### src/rtl/ifetch_queue.sv
// ---------------------------------------------------------------------------
// ifetch_queue
//
// Instruction fetch front end: walks the program counter line by line, asks
// the instruction cache for each line, and buffers the returned fetch groups
// in a small FIFO for the decode stage. A redirect (load_pc) flushes the FIFO
// and restarts fetching at the new target. Slots of the first group after a
// redirect that lie below the target word are marked invalid.
//
// Ports
//   clock             single clock, all state on the rising edge
//   reset_n           asynchronous active-low reset
//   cache_addr        fetch address (the current pc)
//   cache_rd          fetch request, high while not redirecting and not full
//   cache_data        line data, word 0 in the MSBs
//   cache_waitrequest request not accepted / data invalid while high
//   load_pc           redirect strobe, wins over everything else
//   new_pc            redirect target, bits [1:0] ignored
//   out_valid         head fetch group present
//   out_ready         consumer accepts the head group
//   inst_word         head group words, word 0 in the MSBs
//   inst_valid        per-slot valid, bit i is slot i
//   pc_out            per-slot pc, slot 0 in the MSBs
// ---------------------------------------------------------------------------
module ifetch_queue #(
  parameter int unsigned FETCH_WIDTH = 4,
  parameter int unsigned QUEUE_DEPTH = 4,
  parameter logic [31:0] RESET_PC    = 32'h0000_0000
) (
  input  logic                     clock,
  input  logic                     reset_n,
  output logic [31:0]              cache_addr,
  output logic                     cache_rd,
  input  logic [32*FETCH_WIDTH-1:0] cache_data,
  input  logic                     cache_waitrequest,
  input  logic                     load_pc,
  input  logic [31:0]              new_pc,
  output logic                     out_valid,
  input  logic                     out_ready,
  output logic [32*FETCH_WIDTH-1:0] inst_word,
  output logic [FETCH_WIDTH-1:0]   inst_valid,
  output logic [32*FETCH_WIDTH-1:0] pc_out
);

  // OFF is the number of byte-offset bits inside one cache line; the word
  // index within the line is pc[OFF-1:2] and the line tag is pc[31:OFF].
  localparam int unsigned OFF  = $clog2(FETCH_WIDTH) + 2;
  localparam int unsigned IDXW = OFF - 2;
  localparam int unsigned TAGW = 32 - OFF;
  localparam int unsigned PTRW = $clog2(QUEUE_DEPTH);
  localparam int unsigned CNTW = PTRW + 1;
  localparam logic [CNTW-1:0] FULL_COUNT = CNTW'(QUEUE_DEPTH);

  logic [31:0]     pc_q, pc_d;
  logic [CNTW-1:0] count_q, count_d;
  logic [PTRW-1:0] head_q, head_d;
  logic [PTRW-1:0] tail_q, tail_d;

  // Entry storage. Only the line tag is kept per entry; the per-slot pcs are
  // rebuilt from it on the way out, since they differ only in the word index.
  logic [32*FETCH_WIDTH-1:0] words_q [QUEUE_DEPTH];
  logic [FETCH_WIDTH-1:0]    valid_q [QUEUE_DEPTH];
  logic [TAGW-1:0]           tag_q   [QUEUE_DEPTH];

  logic                 full;
  logic                 empty;
  logic                 accept;
  logic                 pop;
  logic [TAGW-1:0]      lineTag;
  logic [IDXW-1:0]      pcIdx;
  logic [FETCH_WIDTH-1:0] pushValid;

  assign lineTag = pc_q[31:OFF];
  assign pcIdx   = pc_q[OFF-1:2];

  assign full  = (count_q == FULL_COUNT);
  assign empty = (count_q == '0);

  // The request is withdrawn during a redirect so the stale line at the old
  // pc can never be pushed; a full queue also blocks the push even if a pop
  // is happening in the same cycle.
  assign cache_rd   = ~load_pc & ~full;
  assign accept     = cache_rd & ~cache_waitrequest;
  assign pop        = ~empty & out_ready & ~load_pc;
  assign cache_addr = pc_q;
  assign out_valid  = ~empty;

  // Slots below the current word index are not part of the instruction
  // stream (only relevant for the first line after a redirect, because
  // every accept moves pc to a line boundary).
  always_comb begin
    pushValid = '0;
    for (int i = 0; i < int'(FETCH_WIDTH); i++) begin
      pushValid[i] = (IDXW'(i) >= pcIdx);
    end
  end

  // Next-state logic for pc, occupancy and pointers. The redirect branch
  // overrides every other event, including a same-cycle pop.
  always_comb begin
    pc_d    = pc_q;
    count_d = count_q;
    head_d  = head_q;
    tail_d  = tail_q;
    if (load_pc) begin
      pc_d    = new_pc & ~32'h0000_0003;
      count_d = '0;
      head_d  = '0;
      tail_d  = '0;
    end else begin
      if (accept) begin
        pc_d   = {lineTag + TAGW'(1), {OFF{1'b0}}};
        tail_d = tail_q + PTRW'(1);
      end
      if (pop) begin
        head_d = head_q + PTRW'(1);
      end
      case ({accept, pop})
        2'b10:   count_d = count_q + CNTW'(1);
        2'b01:   count_d = count_q - CNTW'(1);
        default: count_d = count_q;
      endcase
    end
  end

  // Control state, cleared asynchronously.
  always_ff @(posedge clock or negedge reset_n) begin
    if (!reset_n) begin
      pc_q    <= RESET_PC;
      count_q <= '0;
      head_q  <= '0;
      tail_q  <= '0;
    end else begin
      pc_q    <= pc_d;
      count_q <= count_d;
      head_q  <= head_d;
      tail_q  <= tail_d;
    end
  end

  // Entry storage has no reset: the outputs are forced to zero while the
  // queue is empty, so stale contents are never observed.
  always_ff @(posedge clock) begin
    if (accept) begin
      words_q[tail_q] <= cache_data;
      valid_q[tail_q] <= pushValid;
      tag_q[tail_q]   <= lineTag;
    end
  end

  // Head group presentation, straight from storage with no path from
  // cache_data.
  always_comb begin
    inst_word  = '0;
    inst_valid = '0;
    pc_out     = '0;
    if (!empty) begin
      inst_word  = words_q[head_q];
      inst_valid = valid_q[head_q];
      for (int i = 0; i < int'(FETCH_WIDTH); i++) begin
        pc_out[32*(int'(FETCH_WIDTH)-i)-1 -: 32] = {tag_q[head_q], IDXW'(i), 2'b00};
      end
    end
  end

endmodule

### config.mk
export PLATFORM = asap7
export DESIGN_NAME = ifetch_queue
export DESIGN_NICKNAME = d
export VERILOG_FILES = /design/src/rtl/ifetch_queue.sv
export SDC_FILE = /design/constraint.sdc
export NUM_CORES = 1
export LEC_CHECK = 0
export BUFFER_PORTS_ARGS = -buffer_cell BUFx2_ASAP7_75t_R
export CORE_MARGIN = 1
export CORE_UTILIZATION = 40
export CORNER = TC
export DETAILED_ROUTE_END_ITERATION = 8
export PLACE_DENSITY = 0.59
export SLEW_MARGIN = 10
export SYNTH_ARGS = -nofsm -noshare
export SYNTH_HDL_FRONTEND = slang
export SYNTH_SLANG_ARGS = --single-unit
export TNS_END_PERCENT = 5
### constraint.sdc
# times in ps, capacitances in fF
create_clock -name clock -period 490 [get_ports clock]
set_input_delay 0 -clock clock [delete_from_list [all_inputs] [get_ports clock]]
set_output_delay 0 -clock clock [all_outputs]
set_load 1 [all_outputs]
# == Word-level counts from Yosys, hierarchy flattened ==
# Memory sizes are Yosys's and may differ from the RTL's.
# Cells that the tools add are included.
# word_totals
reg_bits,39
mem_bits_rw,636
input_bits,165
out_inout_bits,294
wordCells,43
n_memories,3
# classes
addsub,5
magnitude_cmp,3
eq_ne,3
mux,13
n_bitwise,8
reduce_logical,4
# mem_list
memory,depth,word_bits,rd,rd_clocked_by_memory_dff,write_ports,line,text
words_q,4,128,1,0,1,61,logic [32*FETCH_WIDTH-1:0] words_q [QUEUE_DEPTH];
tag_q,4,28,1,0,1,63,logic [TAGW-1:0] tag_q [QUEUE_DEPTH];
valid_q,4,3,1,0,1,62,logic [FETCH_WIDTH-1:0] valid_q [QUEUE_DEPTH];
# ops
cell,count
$mux 128,2
$mux 32,2
$add 28x1->28 const B,1
$mux 2,4
$pmux 3 s2,1
$add 2x1->2 const B,2
$and 1x1->1,4
$ge 1x2->1 const A,2
$mux 4,1
$not 1->1,4
$reduce_bool 2->1,2
$add 3x1->3 const B,1
$eq 3x3->1 const B,1
$logic_not 3->1,1
$mux 3,1
$reduce_bool 3->1,1
$sub 3x1->3 const B,1
$eq 2x1->1 const B,1
$eq 2x2->1 const B,1
$ge 2x2->1 const A,1
$mux 1,2

# == Depth between registers and ports, before layout ==
# Gate-level depths: netlist (run 1).
# depth
word_depth,7
mapped_depth,9
ltp_nobuf,5

# == Worst setup path after synthesis (run 1) ==
# Ideal clock, no wire load.
# synth_path
path_kind,reg-to-reg
start,"register pc_q[7], in the netlist cache_addr[7]"
end,"register pc_q[18], in the netlist cache_addr[18]"
setup_time_ps,21.4
arrival_time_ps,304.1
required_time_ps,468.6
path_slack_ps,164.5
stages_incl_launch_ff,9
path_buffers,3
synth_period_minus_slack_ps,325.5
path_cell_list,DFFASRHQNx1 -> BUFx6f -> OR5x1 -> BUFx6f -> OR4x2 -> BUFx6f -> OR5x1 -> INVx1 -> AO221x1
# synth_between
elab_chain_len,3
# synth_lines
element,line,text
"start, declared",54,"logic [31:0] pc_q, pc_d;"
"start signal, assigned",134,pc_q <= pc_d;
$add 28x1->28,112,"pc_d = {lineTag + TAGW'(1), {OFF{1'b0}}};"
$mux 32,111,if (accept) begin
$mux 32,105,if (load_pc) begin
# No other way between the ends. The select of a mux whose other input is x is not followed.
# A chain may end at the register's enable or synchronous reset.

# == Worst setup path after layout (run 1) ==
# layout_path
start,register head_q[0]
end,output port inst_word[74]
# layout_between
elab_chain_len,2
# layout_lines
element,line,text
"start, declared",56,"logic [PTRW-1:0] head_q, head_d;"
"start signal, assigned",131,head_q <= '0;
"start signal, assigned",136,head_q <= head_d;
$mem_v2 4x128,n/a,
$mux 128,157,if (!empty) begin
"end, declared",40,"output logic [32*FETCH_WIDTH-1:0] inst_word,"
# No other way between the ends.

==> results of run 1 <==
## registers in the layout (all words and copies together), names as in the netlist
| name | cells |
|---|---|
| words_q | 512 |
| tag_q | 112 |
| cache_addr | 30 |
| valid_q | 12 |
| count_q | 3 |
| head_q | 2 |
| tail_q | 2 |
## final timing paths
check	slack [ps]	depth (start not counted)	end
hold reg to reg	65	2	words_q[1][113]
hold / removal	7	7	cache_addr[8]
max in group asynchronous	385	7	cache_addr[28]
setup reg to reg	81	7	cache_addr[18]
min in group asynchronous	12	6	cache_addr[26]
setup / recovery	26	6	inst_word[74]
## final cells by class
class	instances	share of cell area (%)
clock buffers	60	2.596
flip-flops and latches	673	35.23
clock inverters	12	0.2781
inverters	365	2.827
multi-input cells	2236	37.33
repair buffers	1488	19.74
tie cells	51	0.3940
well taps	311	1.602
## worst max-delay path: stages (launching register included)
cell,delay [ps]
DFFASRHQNx1,101
BUFx10,56
BUFx10,47
NAND2x1,37
OA211x2,33
OA21x2,22
BUFx2,20
## stage by stage
step	cells	setup WS (ps)	hold WS (ps)
final	5196	26.16	6.857
after floorplan	3723	164.5	-21.16
after global placement	4161	92.76	26.69
after global routing	5196	11.59	0.005648
after CTS	5081	38.71	-73.15
after detailed placement	4161	90.82	26.24
## layout by cell type (no fill, tap or decap), types with 14 or more instances in the layout
cell and instances:
TIEHIx1 37, AO21x1 553, BUFx2 1415, TIELOx1 14, BUFx6f 20, NOR2x1 271
NAND2x1 441, OA21x2 285, BUFx16f 36, BUFx3 55, OR3x1 21, INVx1 364
OA211x2 320, AND2x2 268, DFFASRHQNx1 37, DFFHQNx1 636
## routing by layer
metal	part of all wire [%]	wire length, um	up-vias
M1	-	-	14230
M2	41	4446	19330
M3	48	5232	1668
M4	8.7	953	318
M5	2.9	312	0
M6	0	0	0
M7	0	0	-
## what timing repair did
item                                   in CTS  in global routing
gates resized for setup                     0                  0
endpoints found under the hold margin     585                 35
hold buffers                              848                115
## logic make-up after synthesis
family / count (synthesis)
other: 2
AOI/OAI and AO/OA: 1191
buffers and inverters: 763
xor gates and xnor gates: 4
DFF: 673
and+or+nand+nor: 1041
## report_power, final
| part | internal, uW | total (uW) | switching [uW] |
|---|---|---|---|
| Sequential | 2320 | 2590 | 263 |
| Clock | 631 | 1230 | 597 |
| Combinational | 1020 | 1760 | 742 |
| Total | 3970 | 5570 | 1600 |
==> metrics.md, run 1 <==
| Metric | Value |
|---|---|
| # nets final | 5020 |
| Critical path class | flip-flop to primary output |
| Area delta synth->final | 24.11% |
| Vias in the first global route | 32660 |
| Xor/xnor share of the synthesized area | 0.1406% |
| Max Buffers Root-to-Sink | 3 |
| CTS tree | built |
| Total Routing Usage GR | 9.996% |
| Setup TNS | 0 ps |
| Die footprint | 1279 sq um |
| Post-layout util | 50.19% |
| Grt M4 use | 2.428% |
| FMAX | 2.156 GHz |
| RSZ-0062 raised after global routing | false |
| Multi-input combinational cell area | 211.3 sq um |
| M2 usage | 23.85% |
| Via count | 35550 |
| Register area share after synthesis | 43.73% |
| Post-DP HPWL | 6652 um |
| TritonRoute pass-1 iters | 4 |
| Synth top area cells | DFFHQNx1 (41%), AO21x1 (11%), NAND2x1 (8.5%) |
| Power density cells | 9842 nW/um^2 |
| Synth Area per Inst | 0.1242 sq um |
| Min-Delay Startpoint | new_pc[8] |
| Routed WL per cell | 2.106 um |
| Status | finished clean |
| Prevailing post-synth register cell | DFFHQNx1 |
| Hold Fails Final Rpt | 0 |
| Final worst path period share | 94.66% |
| Vias per cell | 6.842 |
| Relative slew slack | 24.41% |
| Yosys cell types | 34 |
| Routed Antenna Nets | 0 |
| Die X | 35.77 um |
| Post-synthesis adder-cell area fraction | 0% |
| DIE HEIGHT | 35.77 um |
| Crit. End Element | primary output |
| Max cap viols | 0 |
| Peak supply drop | 3.352 mV |
| Post-synthesis compound-gate area fraction | 26.09% |
| Worst-skew pair later-pin latency | 100 ps |
| Final setup fails | 0 |
| Largest area contributor in the netlist | DFFHQNx1 |
| Grt ovf | 0 |
| Static Leakage | 0.5197 uW |
| FF+latch area | 199.5 sq um |
| Reg2reg start | cache_addr[7] |
| Ys Warns | 1 |
| Placed cell area | 479.7 sq um |
| Reg clk slew, reported paths | 16 ps |
| Initial Util | 40.44% |
| WP data required | 490 ps |
| HP Class | input port to flip-flop |
| Post-CTS Setup Repair Bufs | 0 |
| Post-synth ARST share | 5.498% |
| Fraction of layout cells with a size suffix above 1 | 50.26% |
| Slew Limit Fails | 0 |
| Largest family of logic cells by synthesized area | compound AO/OA/AOI/OAI gates |
| Core area | 1128 sq um |
| 1st-iter DRT viols | 671 |
| Simple-Gate Fraction of Synth Area | 20.10% |
| Mapped Area | 456.2 sq um |
| Gr busiest metal | M2 |
| Rows | 124 |
| Clock Sinks | 673 |
| WP data arrival | 464 ps |
| Clock Root Buffer | BUFx8 |
| CP startpoint | head_q[0] |
| Final Cell Area | 566.2 sq um |
| I/O pin cnt | 459 |
| Slew @ Worst Pin | 241.9 ps |
| Diodes inserted | 0 |
| Wirelength, routed | 10950 um |
| Fill cell count | 6064 |
| Residual DRC | 0 |
| Most common cell in the synthesized netlist | DFFHQNx1 |
| Port bufs | 442 |
| Synth top area share | 40.65% |
| Setup Skew | 9.663 ps |
| Yosys reg bits | 673 |
| GR Util M3 | 20.35% |
| Post-Synthesis Cells | 3674 |
| Inserted Clock Buffers | 40 |
| H-tree Lvls | 2 |
| GP Congestion | 0.5414 |
| Post-layout min period | 463.8 ps |
| Critical path fanouts, max | 86 |
| First-pass GRT wire length | 16680 um |
| Largest net degree at the start of global routing | 161 |
| Commonest cells in the netlist | DFFHQNx1 (636), AO21x1 (553), NAND2x1 (441) |
| Crit path launch type | flip-flop |
| Power Total | 5572 uW |
No activity file was read; power rests on OpenSTA's default activity.
==> inputs of run 2 (changes only) <==
Settings changed: BUFFER_PORTS_ARGS -buffer_cell BUFx2_ASAP7_75t_R to -buffer_cell BUFx4_ASAP7_75t_R.
==> run 2 against run 1 <==
Cell area is 1.5% higher. Hold slack worse by 0.77 ps. Via count is 1.7% lower. Final cell count is 1.3% lower. Sequential share of layout area is 0.52 points lower. Clock power is 4% higher. Clock-buffer cell count is 1 higher. Critical endpoint is now inst_word[94]. Largest cell class unchanged. Largest power group unchanged.
==> metrics.md, run 2 (synthesized netlist as in run 1, its figures left out) <==
| Metric | Value |
|---|---|
| Finished Layout Cells | 5131 (-1.3%) |
| Post-Place Cells | 4147 (-0.34%) |
| Wirelength, routed | 10940 um (about the same) |
| Total Routing Usage GR | 10.04% (+0.043 points) |
| Area delta synth->final | 25.98% |
| Residual DRC | 0 (unchanged) |
| I/O pin cnt | 459 (unchanged) |
| Most frequent cells in the layout | BUFx2 (919), DFFHQNx1 (636), AO21x1 (553), BUFx4 (442), NAND2x1 (441) |
| Via count | 34950 (-1.7%) |
| Clock Root Buffer | BUFx8 |
| Fraction of layout cells with a size suffix above 1 | 49.59% (-0.67 points) |
| Max Buffers Root-to-Sink | 3 (unchanged) |
| FF+latch area | 199.5 sq um (unchanged) |
| 1st-iter DRT viols | 675 (+0.60%) |
| Relative slew slack | 14.89% (-9.5 points) |
| Rows | 124 (unchanged) |
| Max reg flops | 512 (unchanged) |
| Slew Limit Fails | 0 (unchanged) |
| PostCTS Resize Cnt | 0 (unchanged) |
| Port bufs | 442 (unchanged) |
| Routed wl M3 | 5138 um (-1.8%) |
| Vias in the first global route | 32510 (-0.47%) |
| Crit path launch type | flip-flop |
| HP Class | input port to flip-flop |
| Commonest non-fill, non-tap cell in the layout | BUFx2 |
| M4 WL | 933 um (-2.1%) |
| Setup Skew | 11.36 ps (+1.693 ps) |
| Post-layout util | 50.94% (+0.75 points) |
| Die X | 35.77 um (unchanged) |
| Max cap viols | 0 (unchanged) |
| Routed M2 length | 4542 um (+2.2%) |
| Critical path class | flip-flop to primary output |
| First-pass GRT wire length | 16720 um (+0.25%) |
| Critical path fanouts, max | 103 (+20%) |
| WP data arrival | 462 ps (about the same) |
| Post-DP HPWL | 6520 um (-2.0%) |
| Clock Sinks | 673 (unchanged) |
| Largest net degree at the start of global routing | 161 (unchanged) |
| Hold Fails Final Rpt | 0 (unchanged) |
| TritonRoute pass-1 iters | 4 (unchanged) |
| Peak supply drop | 3.355 mV (about the same) |
| CTS tree | built |
| Multi-input combinational cell area | 211.3 sq um (unchanged) |
| Setup TNS | 0 ps (unchanged) |
| FMAX | 2.162 GHz (+0.30%) |
| Grt ovf | 0 (unchanged) |
| Reg clk slew, reported paths | 17 ps (about the same) |
| RSZ-0062 raised after global routing | false |
| Diodes inserted | 0 (unchanged) |
| # nets final | 4957 (-1.3%) |
| Die footprint | 1279 sq um (unchanged) |
| Power density cells | 9937 nW/um^2 (+0.97%) |
| Inserted Clock Buffers | 39 (-2.5%) |
| Fill cell count | 5965 (-1.6%) |
| Vias per cell | 6.812 (-0.43%) |
| Final setup fails | 0 (unchanged) |
| WP data required | 490 ps (about the same) |
| Initial Util | 40.44% (unchanged) |
| Routed WL per cell | 2.133 um (+1.3%) |
| Status | finished clean |
| Slew @ Worst Pin | 272.4 ps (+30.46 ps) |
| DIE HEIGHT | 35.77 um (unchanged) |
| Routed Antenna Nets | 0 (unchanged) |
| Top reg by flops | words_q |
| Post-layout min period | 462.4 ps (-1.404 ps) |
| Static Leakage | 0.5449 uW (+4.8%) |
| H-tree Lvls | 2 (unchanged) |
| GP Congestion | 0.5390 (-0.44%) |
| Final worst path period share | 94.37% (-0.29 points) |
| Crit. End Element | primary output |
| Core area | 1128 sq um (unchanged) |
| Worst-skew pair later-pin latency | 100 ps (about the same) |
run 2: cell types whose count changed in the layout (fill, tap and decap cells not counted), sizes merged:
cell	delta
BUF	-61
CKINVDC	-2
INV	-2
run 2: worst paths after layout:
check	endpoint	cells past startpoint	from	slack, ps
worst min-delay path	cache_addr[24]	6	new_pc[24]	6
max in group asynchronous	cache_addr[6]	6	reset_n	424
min in group asynchronous	cache_addr[26]	6	reset_n	13
worst min register to register	words_q[3][33]	2	words_q[3][33]	64
worst max register to register	words_q[2][68]	7	count_q[1]	76
worst max-delay path	inst_word[94]	6	head_q[0]	28
run 2: final cells by class:
cell class | instances | area share, %
clock inverters | 8 | 0.1066
tie cells | 51 | 0.3882
clock buffers | 61 | 2.796
multi-input cells | 2236 | 36.77
flip-flops and latches | 673 | 34.71
repair buffers | 1426 | 20.86
well taps | 311 | 1.578
inverters | 365 | 2.786
run 2: what timing repair did:
action / 4_1_cts / 5_1_grt
endpoints found under the hold margin: 585 / 26
hold buffers: 846 / 69
setup buffers: 0 / 0
run 2: critical path, stage by stage, from the launching register on:
cell,delay (ps)
DFFASRHQNx1,68
BUFx10,40
BUFx10,47
NAND2x1,47
OA211x2,34
OA21x2,23
BUFx4,25
run 2: power breakdown:
group | internal [uW] | switching, uW
logic | 1110 | 741
clock network | 691 | 585
registers | 2320 | 261
total | 4120 | 1590
run 2: stage by stage:
stage	hold slack, ps	setup WS, ps	cell area (sq um)	total power, uW
finish	6.085	27.56	574.7	5711
global route	0.9822	10.49	574.7	5894
CTS	-63.35	59.02	569.7	5720
detailed placement	22.26	103.7	491.3	4277
global placement	22.33	103.1	491.3	4273
floorplan	-21.16	164.5	458.3	3914
run 2: routing by layer:
metal / global-route usage [%] / vias to the layer above / share of wire, %
M5: 1.909 / 0 / 3.0
M4: 2.709 / 321 / 8.5
M3: 20.22 / 1507 / 47
M1: - / 14100 / -
M2: 24.02 / 19020 / 42
M7: 0 / - / 0
M6: 0 / 0 / 0
==> inputs of run 3 (changes only) <==
Settings changed: MAX_ROUTING_LAYER set to M5, RECOVER_POWER set to 100.
==> run 3 against run 2 <==
Die area stayed put. The run now ends with max-slew violations unresolved. Register-to-register slack worse by 44 ps. Total power hardly changed. Setup slack worse by 5.0 ps. Sequential share of layout area is 0.075 points higher. Combinational power hardly changed. First-iteration DRC count is 16% higher. Clock-buffer cell count is 5 lower. Clock power hardly changed. Utilization is 0.11 points lower. Flip-flop and latch count stayed put. Via count is 0.58% lower.
==> metrics.md, run 3 (synthesized netlist as in run 1, its figures left out) <==
| Metric | Value |
|---|---|
| Grt ovf | 0 (unchanged) |
| WP buf/inv | 3 (unchanged) |
| Violated checks | max-slew violations |
| Gr busiest metal | M2 |
| Cell-internal power | 4108 uW (-0.37%) |
| Final setup fails | 0 (unchanged) |
| CTS tree | built |
| Crit. End Element | primary output |
| DIE HEIGHT | 35.77 um (unchanged) |
| Inserted Clock Buffers | 40 (+2.6%) |
| M2 usage | 24.28% (+0.26 points) |
| First-pass GRT wire length | 16770 um (+0.29%) |
| Relative slew slack | -2.577% (-17 points) |
| Vias in the first global route | 32290 (-0.65%) |
| GR Util M3 | 20.40% (+0.18 points) |
| Routed Antenna Nets | 0 (unchanged) |
| Sequential share of power | 45.2% (about the same) |
| Max reg flops | 512 (unchanged) |
| Delay-heaviest family, CP | compound AO/OA/AOI/OAI gates |
| Initial Util | 40.44% (unchanged) |
| Largest net degree at the start of global routing | 161 (unchanged) |
| Rows | 124 (unchanged) |
| Die footprint | 1279 sq um (unchanged) |
| Setup TNS | 0 ps (unchanged) |
| Hold Worst Slack | 5.830 ps (-0.2555 ps) |
| GP Congestion | 0.5792 (+7.5%) |
| I/O pin cnt | 459 (unchanged) |
| Clock Root Buffer | BUFx8 |
| Static Leakage | 0.5390 uW (-1.1%) |
| Residual DRC | 0 (unchanged) |
| Max Buffers Root-to-Sink | 3 (unchanged) |
| Routed wl M3 | 5185 um (+0.91%) |
| Die X | 35.77 um (unchanged) |
| FMAX | 2.139 GHz (-1.1%) |
| Core area | 1128 sq um (unchanged) |
| # nets final | 4952 (-0.10%) |
| M4 WL | 859 um (-7.9%) |
| Grt M4 use | 2.401% (-0.31 points) |
| Slowest cell delay on critical path | 81 ps (+13 ps) |
| Fill cell count | 6171 (+3.5%) |
| TritonRoute pass-1 iters | 5 (+1) |
| Slew Limit Fails | 75 (+75) |
| Post-layout min period | 467.4 ps (+4.987 ps) |
| Clock Sinks | 673 (unchanged) |
| Total Routing Usage GR | 13.12% (+3.1 points) |
| WP data required | 490 ps (about the same) |
| RSZ-0062 raised after global routing | false |
| HP Class | input port to flip-flop |
| Peak supply drop | 3.851 mV (+15%) |
| Reg clk slew, reported paths | 17 ps (about the same) |
| Commonest non-fill, non-tap cell in the layout | BUFx2 |
| Status | complete, but fails checks |
| Worst path cell trace | BUFx6f > BUFx10 > OA211x2 > OA21x2 > BUFx4 |
| Logic pwr share | 32.3% (-0.2 points) |
| Crit path launch type | flip-flop |
| Sw Ratio | 28.10% (+0.30 points) |
| Post-layout util | 50.83% (-0.11 points) |
| P_sw | 1605 uW (+1.1%) |
| Critical path's slowest cell | OA211x2 |
| Critical path fanouts, max | 107 (+3.9%) |
| Most frequent cells in the layout | BUFx2 (950), DFFHQNx1 (636), AO21x1 (553), BUFx4 (442), NAND2x1 (441) |
| Diodes inserted | 0 (unchanged) |
| Post-DP HPWL | 6524 um (about the same) |
| Port bufs | 442 (unchanged) |
| Final worst path period share | 95.39% (+1.0 points) |
| Fraction of layout cells with a size suffix above 1 | 49.52% (-0.063 points) |
| Hold Fails Final Rpt | 0 (unchanged) |
| Worst-skew pair later-pin latency | 100 ps (about the same) |
| Wirelength, routed | 10970 um (+0.22%) |
| Power density cells | 9964 nW/um^2 (+0.27%) |
| Setup Skew | 9.297 ps (-2.059 ps) |
| Routed M2 length | 4581 um (+0.86%) |
| Slew @ Worst Pin | 328.2 ps (+55.88 ps) |
| Critical path class | flip-flop to primary output |
| Area delta synth->final | 25.71% |
| WP data arrival | 467 ps (+5 ps) |
| H-tree Lvls | 2 (unchanged) |
| Max cap viols | 0 (unchanged) |
| 1st-iter DRT viols | 786 (+16%) |
| Vias per cell | 6.778 (-0.51%) |
| Top reg by flops | words_q |
| Clock share of power | 22.5% (+0.2 points) |
| Via count | 34750 (-0.58%) |
| Routed WL per cell | 2.139 um (+0.30%) |
run 3: stage by stage:
stage	std cells	instance area, sq um	power, uW	setup slack, ps
floorplan	3723	458.3	3914	164.5
global placement	4144	490.7	4271	93.52
detailed placement	4144	490.7	4276	92.31
CTS	5060	569.8	5726	51.83
global route	5127	573.5	5900	9.773
finish	5127	573.5	5714	22.58
run 3: layout make-up:
| type | count | area (sq um) | area share (%) |
|---|---|---|---|
| multi-input cells | 2236 | 211.3 | 36.85 |
| flip-flops and latches | 673 | 199.5 | 34.79 |
| repair buffers | 1420 | 117.8 | 20.55 |
| inverters | 365 | 15.99 | 2.789 |
| clock buffers | 56 | 15.51 | 2.705 |
| well taps | 311 | 9.069 | 1.581 |
| tie cells | 51 | 2.231 | 0.3890 |
| clock inverters | 15 | 2.012 | 0.3509 |
run 3: repair_timing:
action,4_1_cts,5_1_grt
endpoints found under the hold margin,586,27
hold buffers,845,67
resized for setup,0,0
setup buffers,0,0
run 3: metal layers:
| layer | up-vias | share of wire (%) |
|---|---|---|
| M7 | - | 0 |
| M6 | 0 | 0 |
| M5 | 0 | 3.1 |
| M4 | 295 | 7.8 |
| M3 | 1505 | 47 |
| M2 | 18860 | 42 |
| M1 | 14090 | - |
run 3: power by group through the flow:
| stage | Combinational, uW | Clock [uW] | Sequential (uW) |
|---|---|---|---|
| global placement | 1630 | 0 | 2640 |
| finish | 1850 | 1290 | 2580 |
| floorplan | 1310 | 0 | 2610 |
| global route | 1950 | 1350 | 2600 |
| CTS | 1840 | 1310 | 2580 |
| detailed placement | 1640 | 0 | 2640 |
run 3: final timing paths:
kind                                start              to  slack, ps  depth (start not counted)
min in group asynchronous         reset_n  cache_addr[27]         15                          6
setup / recovery                head_q[0]   inst_word[97]         23                          5
max in group asynchronous         reset_n       tail_q[1]        426                          6
setup reg to reg               count_q[1]  words_q[2][95]         32                          8
hold reg to reg            words_q[3][63]  words_q[3][63]         65                          2
hold / removal                 new_pc[24]  cache_addr[24]          6                          6
run 3: worst register-to-register path, stage delays in order (launching register included):
cell and delay [ps]:
DFFASRHQNx1 86, NAND2x1 37, OA21x2 53, AND3x1 52
BUFx2 54, BUFx2 88, NOR2x1 37, AO21x1 26
BUFx2 19
